===== src/rtl/alu_arbiter.sv =====
// alu_arbiter: shares one ALU between two requesters.
//   - Round-robin issue of requester operations (pushin/stopout handshake)
//     onto the ALU operation port (alu_pushin/alu_stopout).
//   - A tag FIFO of depth DEPTH records which requester owns each
//     in-flight operation; ALU results (alu_pushout/alu_stopin) are
//     steered back to the requester named by the head tag.
// Ports:
//   clk, rst                      clock, async active-high reset
//   pushin*/a*/b*/ci*/ctl*        requester operations in
//   stopout*                      requester backpressure out
//   alu_pushin/a/b/ci/ctl         operation to ALU
//   alu_stopout                   ALU backpressure in
//   alu_pushout/z/cout            ALU result in
//   alu_stopin                    backpressure to ALU result port
//   pushout*/z*/cout*             results to requesters
//   stopin*                       requester result backpressure in
//   outstanding                   tags currently held in the FIFO
//   err                           sticky: ALU result with no tag pending
module alu_arbiter #(
  parameter int unsigned DEPTH = 4
) (
  input  logic                   clk,
  input  logic                   rst,
  input  logic                   pushin0,
  input  logic                   pushin1,
  input  logic [7:0]             a0,
  input  logic [7:0]             b0,
  input  logic [7:0]             a1,
  input  logic [7:0]             b1,
  input  logic                   ci0,
  input  logic                   ci1,
  input  logic [1:0]             ctl0,
  input  logic [1:0]             ctl1,
  output logic                   stopout0,
  output logic                   stopout1,
  output logic                   alu_pushin,
  output logic [7:0]             alu_a,
  output logic [7:0]             alu_b,
  output logic                   alu_ci,
  output logic [1:0]             alu_ctl,
  input  logic                   alu_stopout,
  input  logic                   alu_pushout,
  input  logic [7:0]             alu_z,
  input  logic                   alu_cout,
  output logic                   alu_stopin,
  output logic                   pushout0,
  output logic                   pushout1,
  output logic [7:0]             z0,
  output logic [7:0]             z1,
  output logic                   cout0,
  output logic                   cout1,
  input  logic                   stopin0,
  input  logic                   stopin1,
  output logic [$clog2(DEPTH):0] outstanding,
  output logic                   err
);

  localparam int unsigned PW = $clog2(DEPTH);
  localparam int unsigned CW = PW + 1;

  logic [DEPTH-1:0] r_tags;
  logic [PW-1:0]    r_wptr;
  logic [PW-1:0]    r_rptr;
  logic [CW-1:0]    r_count;
  logic             r_last;
  logic             r_err;

  logic w_full;
  logic w_empty;
  logic w_issue_ok;
  logic w_gnt_vld;
  logic w_gnt;
  logic w_head;
  logic w_push;
  logic w_pop;

  assign w_full     = (r_count == CW'(DEPTH));
  assign w_empty    = (r_count == '0);
  // Full blocks issue even when a pop happens in the same cycle.
  assign w_issue_ok = !alu_stopout && !w_full;
  assign w_head     = r_tags[r_rptr];

  always_comb begin
    w_gnt_vld = 1'b0;
    w_gnt     = 1'b0;
    if (w_issue_ok) begin
      if (pushin0 && pushin1) begin
        w_gnt_vld = 1'b1;
        w_gnt     = ~r_last;
      end else if (pushin0) begin
        w_gnt_vld = 1'b1;
        w_gnt     = 1'b0;
      end else if (pushin1) begin
        w_gnt_vld = 1'b1;
        w_gnt     = 1'b1;
      end
    end
  end

  always_comb begin
    alu_pushin = 1'b0;
    alu_a      = '0;
    alu_b      = '0;
    alu_ci     = 1'b0;
    alu_ctl    = '0;
    stopout0   = 1'b1;
    stopout1   = 1'b1;
    if (w_gnt_vld) begin
      alu_pushin = 1'b1;
      if (w_gnt) begin
        alu_a    = a1;
        alu_b    = b1;
        alu_ci   = ci1;
        alu_ctl  = ctl1;
        stopout1 = 1'b0;
      end else begin
        alu_a    = a0;
        alu_b    = b0;
        alu_ci   = ci0;
        alu_ctl  = ctl0;
        stopout0 = 1'b0;
      end
    end
  end

  // Result routing: nothing is forwarded while the FIFO is empty, so a
  // stray ALU result only raises err.
  always_comb begin
    pushout0   = 1'b0;
    pushout1   = 1'b0;
    z0         = '0;
    z1         = '0;
    cout0      = 1'b0;
    cout1      = 1'b0;
    alu_stopin = 1'b1;
    if (!w_empty) begin
      if (w_head) begin
        pushout1   = alu_pushout;
        z1         = alu_z;
        cout1      = alu_cout;
        alu_stopin = stopin1;
      end else begin
        pushout0   = alu_pushout;
        z0         = alu_z;
        cout0      = alu_cout;
        alu_stopin = stopin0;
      end
    end
  end

  assign w_push = alu_pushin && !alu_stopout;
  assign w_pop  = alu_pushout && !alu_stopin && !w_empty;

  always_ff @(posedge clk or posedge rst) begin
    if (rst) begin
      r_tags  <= '0;
      r_wptr  <= '0;
      r_rptr  <= '0;
      r_count <= '0;
      r_last  <= 1'b1;
      r_err   <= 1'b0;
    end else begin
      if (w_push) begin
        r_tags[r_wptr] <= w_gnt;
        r_wptr         <= r_wptr + 1'b1;
        r_last         <= w_gnt;
      end
      if (w_pop) begin
        r_rptr <= r_rptr + 1'b1;
      end
      case ({w_push, w_pop})
        2'b10:   r_count <= r_count + 1'b1;
        2'b01:   r_count <= r_count - 1'b1;
        default: r_count <= r_count;
      endcase
      if (alu_pushout && w_empty) begin
        r_err <= 1'b1;
      end
    end
  end

  assign outstanding = r_count;
  assign err         = r_err;

endmodule


===== config.mk =====
export PLATFORM = asap7
export DESIGN_NAME = alu_arbiter
export DESIGN_NICKNAME = d
export VERILOG_FILES = /design/src/rtl/alu_arbiter.sv
export SDC_FILE = /design/constraint.sdc
export NUM_CORES = 1
export LEC_CHECK = 0
export BUFFER_PORTS_ARGS = -buffer_cell BUFx2_ASAP7_75t_R
export CAP_MARGIN = 20
export CORE_UTILIZATION = 34
export CORNER = TC
export CTS_CLUSTER_SIZE = 40
export DETAILED_ROUTE_END_ITERATION = 10
export HOLD_SLACK_MARGIN = 8.0
export PLACE_DENSITY = 0.72
export SLEW_MARGIN = 20
export SYNTH_ARGS = -nofsm -noshare
export SYNTH_HDL_FRONTEND = slang
export SYNTH_SLANG_ARGS = --single-unit

===== constraint.sdc =====
# times in ps, capacitances in fF
create_clock -name clk -period 700 [get_ports clk]
set_input_delay 140 -clock clk [delete_from_list [all_inputs] [get_ports clk]]
set_output_delay 140 -clock clk [all_outputs]
set_load 3 [all_outputs]

==> run_summary.xml, run 1 <==
<?xml version="1.0" encoding="UTF-8"?>
<metrics>
  <group name="yosys">
    <metric name="ys_types" unit="">29</metric>
    <metric name="ys_async_sr_fraction" unit="%">100</metric>
    <metric name="syn_avg_cell_area" unit="µm²">0.130</metric>
    <metric name="postSynth.topFlopCell" unit="">DFFASRHQNx1_ASAP7_75t_R</metric>
    <metric name="synthCells" unit="">125</metric>
    <metric name="synthesis_stage_register_bit_count" unit="">13</metric>
    <metric name="synth_area" unit="µm²">16.3</metric>
    <metric name="synth-warning-count" unit="">1</metric>
    <metric name="synth-seq-area-share" unit="%">30.3</metric>
  </group>
  <group name="worst_hold_path">
    <metric name="hold_path_startpoint" unit="">err</metric>
    <metric name="holdCritPathClass" unit="">flop to flop</metric>
  </group>
  <group name="global_route">
    <metric name="m3_usage" unit="%">12.7</metric>
    <metric name="via_count_of_the_first_global_routing_pass" unit="">1519</metric>
    <metric name="grt_start_max_net_pins" unit="">26</metric>
    <metric name="overall_overflow_remaining_after_global_route" unit="">0</metric>
    <metric name="grt_pass1_wl" unit="µm">681</metric>
    <metric name="grt_use_total" unit="%">6.74</metric>
    <metric name="busiest_layer" unit="">M3</metric>
    <metric name="grt.m4_usage" unit="%">3.04</metric>
    <metric name="grt.m2_usage" unit="%">12.2</metric>
  </group>
  <group name="timing">
    <metric name="final.period_utilization" unit="%">80.9</metric>
    <metric name="finClkSkew" unit="ps">2.84</metric>
    <metric name="worst-slew-pin-transition" unit="ps">144</metric>
    <metric name="final_setup_viols" unit="">0</metric>
    <metric name="slew_headroom" unit="%">55.1</metric>
    <metric name="hold_violations_final" unit="">0</metric>
    <metric name="timing.fmax" unit="MHz">1770</metric>
    <metric name="grt_setup_unrepaired" unit="">no</metric>
    <metric name="totalNegativeSetupSlack" unit="ps">0</metric>
    <metric name="maxSlewViolCount" unit="">0</metric>
    <metric name="min_period" unit="ps">566</metric>
  </group>
  <group name="worst_setup_path">
    <metric name="critical_path_required" unit="ps">560</metric>
    <metric name="worst_ep_arrival_time" unit="ps">426</metric>
    <metric name="critical_path.startpoint_type" unit="">input port</metric>
    <metric name="reg2reg_from" unit="">outstanding[0]</metric>
    <metric name="critical_path_peak_fanout" unit="">25</metric>
    <metric name="crit_path_start" unit="">alu_stopout</metric>
    <metric name="reg2reg_setup_slack" unit="ps">351</metric>
    <metric name="timing_worst_setup_path_type" unit="">input port to output port</metric>
    <metric name="crit_path_end_kind" unit="">output port</metric>
    <metric name="worst_setup_path_endpoint" unit="">alu_ctl[1]</metric>
    <metric name="r2r.worst_path.cells" unit="">6</metric>
    <metric name="worst_r2r_endpoint" unit="">r_last</metric>
  </group>
  <group name="power">
    <metric name="vdd_drop_max" unit="mV">1.67</metric>
    <metric name="pwr_density_cell" unit="nW/µm²">8670</metric>
    <metric name="power.leakage" unit="nW">18.7</metric>
    <metric name="report.power.total" unit="mW">0.219</metric>
  </group>
  <group name="floorplan">
    <metric name="design.portCount" unit="">102</metric>
    <metric name="die-area" unit="µm²">79.6</metric>
    <metric name="die_h" unit="µm">8.92</metric>
    <metric name="chipWidth" unit="µm">8.92</metric>
    <metric name="initial_utilization" unit="%">35.2</metric>
    <metric name="rows" unit="">25</metric>
    <metric name="core-area" unit="µm²">46.3</metric>
  </group>
  <group name="route">
    <metric name="remaining_drc_errors" unit="">0</metric>
    <metric name="finalWirelength" unit="µm">457</metric>
    <metric name="detailedRoute.firstPassIterationCount" unit="">3</metric>
    <metric name="avgRoutedWirePerCell" unit="µm">1.61</metric>
    <metric name="drt_first_iter_violations" unit="">55</metric>
    <metric name="dr_wl_m4" unit="µm">30</metric>
    <metric name="wirelength_m2" unit="µm">138</metric>
    <metric name="drtAntennaViolNets" unit="">0</metric>
    <metric name="m3WireLength" unit="µm">201</metric>
    <metric name="vias" unit="">1651</metric>
    <metric name="detail_route.vias_per_cell" unit="">5.81</metric>
  </group>
  <group name="clock_network">
    <metric name="postCtsSetupBuffers" unit="">0</metric>
    <metric name="clock_tree_from_tritoncts" unit="">built</metric>
    <metric name="insertion_delay" unit="ps">41</metric>
    <metric name="clk_path_buf_depth" unit="">2</metric>
    <metric name="cts.hold.buffers_added" unit="">0</metric>
    <metric name="htree_levels" unit="">1</metric>
    <metric name="cts_resized" unit="">0</metric>
    <metric name="path_clk_slew" unit="ps">24</metric>
    <metric name="cts-buffers-inserted" unit="">3</metric>
    <metric name="clockRootBuffer" unit="">BUFx2_ASAP7_75t_R</metric>
    <metric name="clock_sinks" unit="">13</metric>
  </group>
  <group name="finish">
    <metric name="growth_of_design_area_from_synthesis_to_finish" unit="%">55.4</metric>
    <metric name="nNetsFinal" unit="">290</metric>
    <metric name="insertedDiodeCount" unit="">0</metric>
    <metric name="fill_cells" unit="">272</metric>
    <metric name="seqCellArea" unit="µm²">4.93</metric>
    <metric name="area_of_the_multi_input_gates" unit="µm²">10.0</metric>
    <metric name="drive_above_1_share" unit="%">63.2</metric>
    <metric name="layout.cells.most_common" unit="">BUFx2_ASAP7_75t_R</metric>
    <metric name="layout_common_cells" unit="">BUFx2_ASAP7_75t_R, AND3x1_ASAP7_75t_R, AO22x2_ASAP7_75t_R</metric>
  </group>
  <group name="flow_run">
    <metric name="max-cap-violations" unit="">0</metric>
  </group>
  <group name="placed_design">
    <metric name="hpwl" unit="µm">386</metric>
    <metric name="port_buffers" unit="">101</metric>
    <metric name="gp_congestion" unit="">0.579</metric>
  </group>
  <group name="run_status">
    <metric name="run_status" unit="">complete, no violations</metric>
  </group>
</metrics>
-- critical path: stages --
cell                delay, ps
BUFx2_ASAP7_75t_R          15
INVx1_ASAP7_75t_R           7
OA21x2_ASAP7_75t_R         24
AND2x2_ASAP7_75t_R         23
OA21x2_ASAP7_75t_R         56
NOR2x1_ASAP7_75t_R         79
AO22x2_ASAP7_75t_R         52
BUFx2_ASAP7_75t_R          25
-- worst min-delay path by stage --
| stage | cells after the start | end | slack (ps) |
|---|---|---|---|
| 2_1_floorplan | 1 | err | 53 |
| 4_1_cts | 1 | err | 55 |
| 3_5_place_dp | 1 | err | 56 |
| 3_3_place_gp | 1 | err | 55 |
| 5_1_grt | 1 | err | 55 |
| 6_report | 1 | err | 54 |
-- synth_stat cells, types with 2 or more instances --
master | instances | area (µm²)
AOI21x1_ASAP7_75t_R | 2 | 0.233
OA21x2_ASAP7_75t_R | 6 | 0.612
OAI21x1_ASAP7_75t_R | 2 | 0.233
NAND2x1_ASAP7_75t_R | 6 | 0.525
AND2x2_ASAP7_75t_R | 4 | 0.350
AO22x2_ASAP7_75t_R | 18 | 2.62
BUFx3_ASAP7_75t_R | 2 | 0.175
DFFASRHQNx1_ASAP7_75t_R | 13 | 4.93
OR3x1_ASAP7_75t_R | 2 | 0.175
AND3x1_ASAP7_75t_R | 20 | 1.75
XNOR2x2_ASAP7_75t_R | 6 | 0.962
BUFx2_ASAP7_75t_R | 6 | 0.437
NOR2x1_ASAP7_75t_R | 8 | 0.700
AO21x2_ASAP7_75t_R | 2 | 0.204
INVx1_ASAP7_75t_R | 13 | 0.569
OR2x2_ASAP7_75t_R | 2 | 0.175
-- area by class of cell --
type / instances / area share (%)
sequential: 13 / 19.5
multi-input combinational: 88 / 39.5
inverter: 15 / 2.76
tie: 13 / 2.25
tap: 50 / 5.76
timing repair buffer: 101 / 29.1
clock buffer: 4 / 1.15
-- power breakdown --
| group | switching (mW) | internal (mW) |
|---|---|---|
| Sequential | 0.0119 | 0.0364 |
| Clock | 0.00689 | 0.00580 |
| Combinational | 0.0839 | 0.0745 |
-- registers in the layout (all words and copies together) (netlist names) --
| name | count |
|---|---|
| r_rptr | 2 |
| outstanding | 3 |
| err | 1 |
| r_last | 1 |
| r_tags | 4 |
| r_wptr | 2 |
-- through the flow --
| step | setup WS (ps) | cell area [µm²] | hold WS [ps] | instances | util, % |
|---|---|---|---|---|---|
| after detailed placement | 134 | 25.0 | 55.7 | 280 | 54.0 |
| after global routing | 124 | 25.3 | 55.2 | 284 | 54.7 |
| final | 134 | 25.3 | 53.8 | 284 | 54.7 |
| after global placement | 141 | 25.0 | 55.4 | 280 | 54.0 |
| after floorplan | 261 | 16.8 | 53.5 | 137 | - |
| after CTS | 135 | 25.3 | 54.8 | 284 | 54.7 |
-- routing by layer --
| layer | part of all wire (%) | vias to the layer above |
|---|---|---|
| M7 | 0 | - |
| M6 | 0 | 0 |
| M5 | 19 | 0 |
| M4 | 6.6 | 103 |
| M3 | 44 | 116 |
| M2 | 30 | 793 |
| M1 | - | 639 |
-- kinds of logic (layout without fill, tap and decap cells) --
family	count (synthesis)	count (layout)	share of synthesized area, %
XOR/XNOR	7	7	6.98
flip-flops	13	13	30.3
other	1	13	0.269
AND/OR/NAND/NOR	45	45	25.2
buffers and inverters	23	120	8.06
AO/OA/AOI/OAI	36	36	29.3
No activity file was read; power rests on OpenSTA's default activity.
==> run 2: changes to the inputs <==
Settings changed: ABC_AREA set to 1.
Clock period 700 ps to 510 ps, I/O delays scaled along.
==> run_summary.xml, run 2 <==
<?xml version="1.0" encoding="UTF-8"?>
<metrics>
  <group name="run_status">
    <metric name="run_status" unit="">complete, no violations</metric>
  </group>
  <group name="timing">
    <metric name="hold_violations_final" unit="">0</metric>
    <metric name="slew_headroom" unit="%">57.9</metric>
    <metric name="worst-slew-pin-transition" unit="ps">135</metric>
    <metric name="min_period" unit="ps">462</metric>
    <metric name="maxSlewViolCount" unit="">0</metric>
    <metric name="finClkSkew" unit="ps">3.19</metric>
    <metric name="timing.fmax" unit="MHz">2160</metric>
    <metric name="totalNegativeSetupSlack" unit="ps">0</metric>
    <metric name="grt_setup_unrepaired" unit="">no</metric>
    <metric name="final.period_utilization" unit="%">90.7</metric>
    <metric name="final_setup_viols" unit="">0</metric>
  </group>
  <group name="route">
    <metric name="drtAntennaViolNets" unit="">0</metric>
    <metric name="drt_first_iter_violations" unit="">55</metric>
    <metric name="remaining_drc_errors" unit="">0</metric>
    <metric name="detailedRoute.firstPassIterationCount" unit="">2</metric>
    <metric name="detail_route.vias_per_cell" unit="">5.83</metric>
    <metric name="m3WireLength" unit="µm">220</metric>
    <metric name="finalWirelength" unit="µm">477</metric>
    <metric name="vias" unit="">1744</metric>
    <metric name="wirelength_m2" unit="µm">146</metric>
    <metric name="dr_wl_m4" unit="µm">38</metric>
    <metric name="avgRoutedWirePerCell" unit="µm">1.60</metric>
  </group>
  <group name="worst_setup_path">
    <metric name="worst_r2r_endpoint" unit="">outstanding[0]</metric>
    <metric name="timing_worst_setup_path_type" unit="">flop to output port</metric>
    <metric name="critical_path.startpoint_type" unit="">flop</metric>
    <metric name="crit_path_end_kind" unit="">output port</metric>
    <metric name="r2r.worst_path.cells" unit="">7</metric>
    <metric name="reg2reg_from" unit="">r_rptr[1]</metric>
    <metric name="critical_path_peak_fanout" unit="">25</metric>
    <metric name="worst_ep_arrival_time" unit="ps">360</metric>
    <metric name="reg2reg_setup_slack" unit="ps">187</metric>
    <metric name="critical_path_required" unit="ps">408</metric>
  </group>
  <group name="floorplan">
    <metric name="chipWidth" unit="µm">9.36</metric>
    <metric name="core-area" unit="µm²">51.2</metric>
    <metric name="rows" unit="">26</metric>
    <metric name="design.portCount" unit="">102</metric>
    <metric name="initial_utilization" unit="%">36.0</metric>
    <metric name="die_h" unit="µm">9.36</metric>
    <metric name="die-area" unit="µm²">87.6</metric>
  </group>
  <group name="clock_network">
    <metric name="clockRootBuffer" unit="">BUFx2_ASAP7_75t_R</metric>
    <metric name="htree_levels" unit="">1</metric>
    <metric name="cts_resized" unit="">0</metric>
    <metric name="clk_path_buf_depth" unit="">2</metric>
    <metric name="insertion_delay" unit="ps">42</metric>
    <metric name="clock_tree_from_tritoncts" unit="">built</metric>
    <metric name="path_clk_slew" unit="ps">25</metric>
    <metric name="postCtsSetupBuffers" unit="">0</metric>
    <metric name="clock_sinks" unit="">13</metric>
    <metric name="cts-buffers-inserted" unit="">3</metric>
    <metric name="cts.hold.buffers_added" unit="">0</metric>
  </group>
  <group name="flow_run">
    <metric name="max-cap-violations" unit="">0</metric>
  </group>
  <group name="yosys">
    <metric name="synthesis_stage_register_bit_count" unit="">13</metric>
    <metric name="synth_most_common_cell" unit="">AND3x1_ASAP7_75t_R</metric>
    <metric name="fraction_of_post_synthesis_cell_area_in_the_top_cell_type_by_area" unit="%">26.7</metric>
    <metric name="yosys.area_share.xor_xnor" unit="%">5.38</metric>
    <metric name="ys_types" unit="">28</metric>
    <metric name="ys_async_sr_fraction" unit="%">100</metric>
    <metric name="synth_simple_gate_area_share" unit="%">31.4</metric>
    <metric name="synth-warning-count" unit="">1</metric>
    <metric name="synth_area" unit="µm²">18.4</metric>
    <metric name="synth.area.top_cells" unit="">DFFASRHQNx1_ASAP7_75t_R, AO22x2_ASAP7_75t_R, AND3x1_ASAP7_75t_R</metric>
    <metric name="postSynth.topFlopCell" unit="">DFFASRHQNx1_ASAP7_75t_R</metric>
    <metric name="syn_avg_cell_area" unit="µm²">0.133</metric>
    <metric name="synth_top_area_cell" unit="">DFFASRHQNx1_ASAP7_75t_R</metric>
    <metric name="synth_compound_gate_area_share" unit="%">25.7</metric>
    <metric name="synthCells" unit="">139</metric>
    <metric name="synth-seq-area-share" unit="%">26.7</metric>
    <metric name="commonest_cells_in_the_netlist" unit="">AND3x1_ASAP7_75t_R, AO22x2_ASAP7_75t_R, INVx1_ASAP7_75t_R, DFFASRHQNx1_ASAP7_75t_R, NOR2x1_ASAP7_75t_R</metric>
    <metric name="synth_fa_ha_area_share" unit="%">0</metric>
    <metric name="dominant_combinational_cell_family_by_area_after_synthesis" unit="">simple AND/OR/NAND/NOR gates</metric>
  </group>
  <group name="global_route">
    <metric name="grt_start_max_net_pins" unit="">26</metric>
    <metric name="grt_use_total" unit="%">6.67</metric>
    <metric name="via_count_of_the_first_global_routing_pass" unit="">1711</metric>
    <metric name="overall_overflow_remaining_after_global_route" unit="">0</metric>
    <metric name="grt_pass1_wl" unit="µm">761</metric>
  </group>
  <group name="finish">
    <metric name="area_of_the_multi_input_gates" unit="µm²">11.5</metric>
    <metric name="seqCellArea" unit="µm²">4.93</metric>
    <metric name="nNetsFinal" unit="">303</metric>
    <metric name="layout_common_cells" unit="">BUFx2_ASAP7_75t_R, AND3x1_ASAP7_75t_R, AO22x2_ASAP7_75t_R, INVx1_ASAP7_75t_R</metric>
    <metric name="insertedDiodeCount" unit="">0</metric>
    <metric name="drive_above_1_share" unit="%">60.3</metric>
    <metric name="post-route-util" unit="%">53.4</metric>
    <metric name="final_area" unit="µm²">27.3</metric>
    <metric name="fill_cells" unit="">302</metric>
    <metric name="largest_register_ffs" unit="">4</metric>
    <metric name="layout.cells.most_common" unit="">BUFx2_ASAP7_75t_R</metric>
    <metric name="largest_register" unit="">r_tags</metric>
    <metric name="growth_of_design_area_from_synthesis_to_finish" unit="%">48.3</metric>
  </group>
  <group name="worst_hold_path">
    <metric name="hold-path-endpoint" unit="">err</metric>
    <metric name="holdCritPathClass" unit="">flop to flop</metric>
    <metric name="holdPathStages" unit="">2</metric>
    <metric name="hold_path_startpoint" unit="">err</metric>
  </group>
  <group name="power">
    <metric name="netSwitchingPower" unit="mW">0.167</metric>
    <metric name="share_comb_of_total_power" unit="%">71.9</metric>
    <metric name="power.leakage" unit="nW">20.0</metric>
    <metric name="pwr_density_cell" unit="nW/µm²">12300</metric>
    <metric name="vdd_drop_max" unit="mV">2.29</metric>
    <metric name="internal-power" unit="mW">0.168</metric>
    <metric name="sw_frac_of_total" unit="%">49.9</metric>
    <metric name="power_frac_clock" unit="%">7.3</metric>
    <metric name="sequential_group_share_of_total_power" unit="%">20.8</metric>
  </group>
  <group name="placed_design">
    <metric name="dpl_cell_area" unit="µm²">26.9</metric>
    <metric name="port_buffers" unit="">101</metric>
    <metric name="gp_congestion" unit="">0.545</metric>
    <metric name="hpwl" unit="µm">408</metric>
  </group>
</metrics>
==> run 2: cell types whose count changed after synthesis, sizes merged, moves of 4 or more <==
cell / change
AND3: +4
INV: +5
NOR2: +7
XNOR2: -7
XOR2: +6
==> run 2: logic make-up after synthesis <==
| kind of cell | Yosys count |
|---|---|
| other | 1 |
| AOI/OAI and AO/OA | 37 |
| and+or+nand+nor | 53 |
| buffers and inverters | 29 |
| DFF | 13 |
| xor gates and xnor gates | 6 |
==> run 2: cell type report <==
cell class | instances | area share (%)
tie cells | 13 | 2.08
well taps | 52 | 5.55
flip-flops and latches | 13 | 18.0
clock buffers | 4 | 1.55
repair buffers | 101 | 26.9
inverters | 20 | 3.68
multi-input cells | 96 | 42.2
==> run 2: worst max-delay path by stage <==
stage	startpoint	end	slack, ps	cells past startpoint
final	outstanding[0]	alu_b[5]	48	9
after global routing	outstanding[0]	alu_b[5]	29	9
after CTS	outstanding[0]	alu_b[5]	47	9
after detailed placement	outstanding[0]	alu_a[1]	97	9
after global placement	outstanding[0]	alu_a[3]	102	9
after floorplan	outstanding[0]	alu_a[0]	147	9
==> run 2: critical path: stages (launching register included) <==
cell and delay, ps:
DFFASRHQNx1_ASAP7_75t_R 84, NAND2x2_ASAP7_75t_R 31, INVx2_ASAP7_75t_R 17, AOI21x1_ASAP7_75t_R 17
INVx1_ASAP7_75t_R 15, NOR2x2_ASAP7_75t_R 43, INVx3_ASAP7_75t_R 16, AND2x4_ASAP7_75t_R 33
AO22x2_ASAP7_75t_R 32, BUFx2_ASAP7_75t_R 24
==> run 2: power by group through the flow <==
stage / registers (mW) / clock network, mW / logic [mW]
after floorplan: 0.0690 / 0 / 0.190
after global placement: 0.0705 / 0 / 0.242
after detailed placement: 0.0706 / 0 / 0.243
after CTS: 0.0698 / 0.0249 / 0.243
after global routing: 0.0710 / 0.0259 / 0.252
final: 0.0697 / 0.0245 / 0.241
==> run 2: routing by layer <==
metal  track usage (%)  up-vias  share of wire (%)
M7                   0        -                  0
M6                   0        0                  0
M5                6.27        0                 15
M4                2.16       86                8.0
M3                12.6      132                 46
M2                12.0      854                 31
M1                   -      672                  -
==> run 2: per-stage QoR <==
| stage | hold WS, ps | setup slack (ps) | instances | power (mW) |
|---|---|---|---|---|
| finish | 67.3 | 47.5 | 299 | 0.335 |
| global route | 70.1 | 29.3 | 299 | 0.349 |
| CTS | 67.7 | 47.0 | 299 | 0.338 |
| detailed placement | 68.9 | 97.4 | 295 | 0.313 |
| global placement | 67.8 | 102 | 295 | 0.312 |
| floorplan | 67.0 | 147 | 151 | 0.259 |
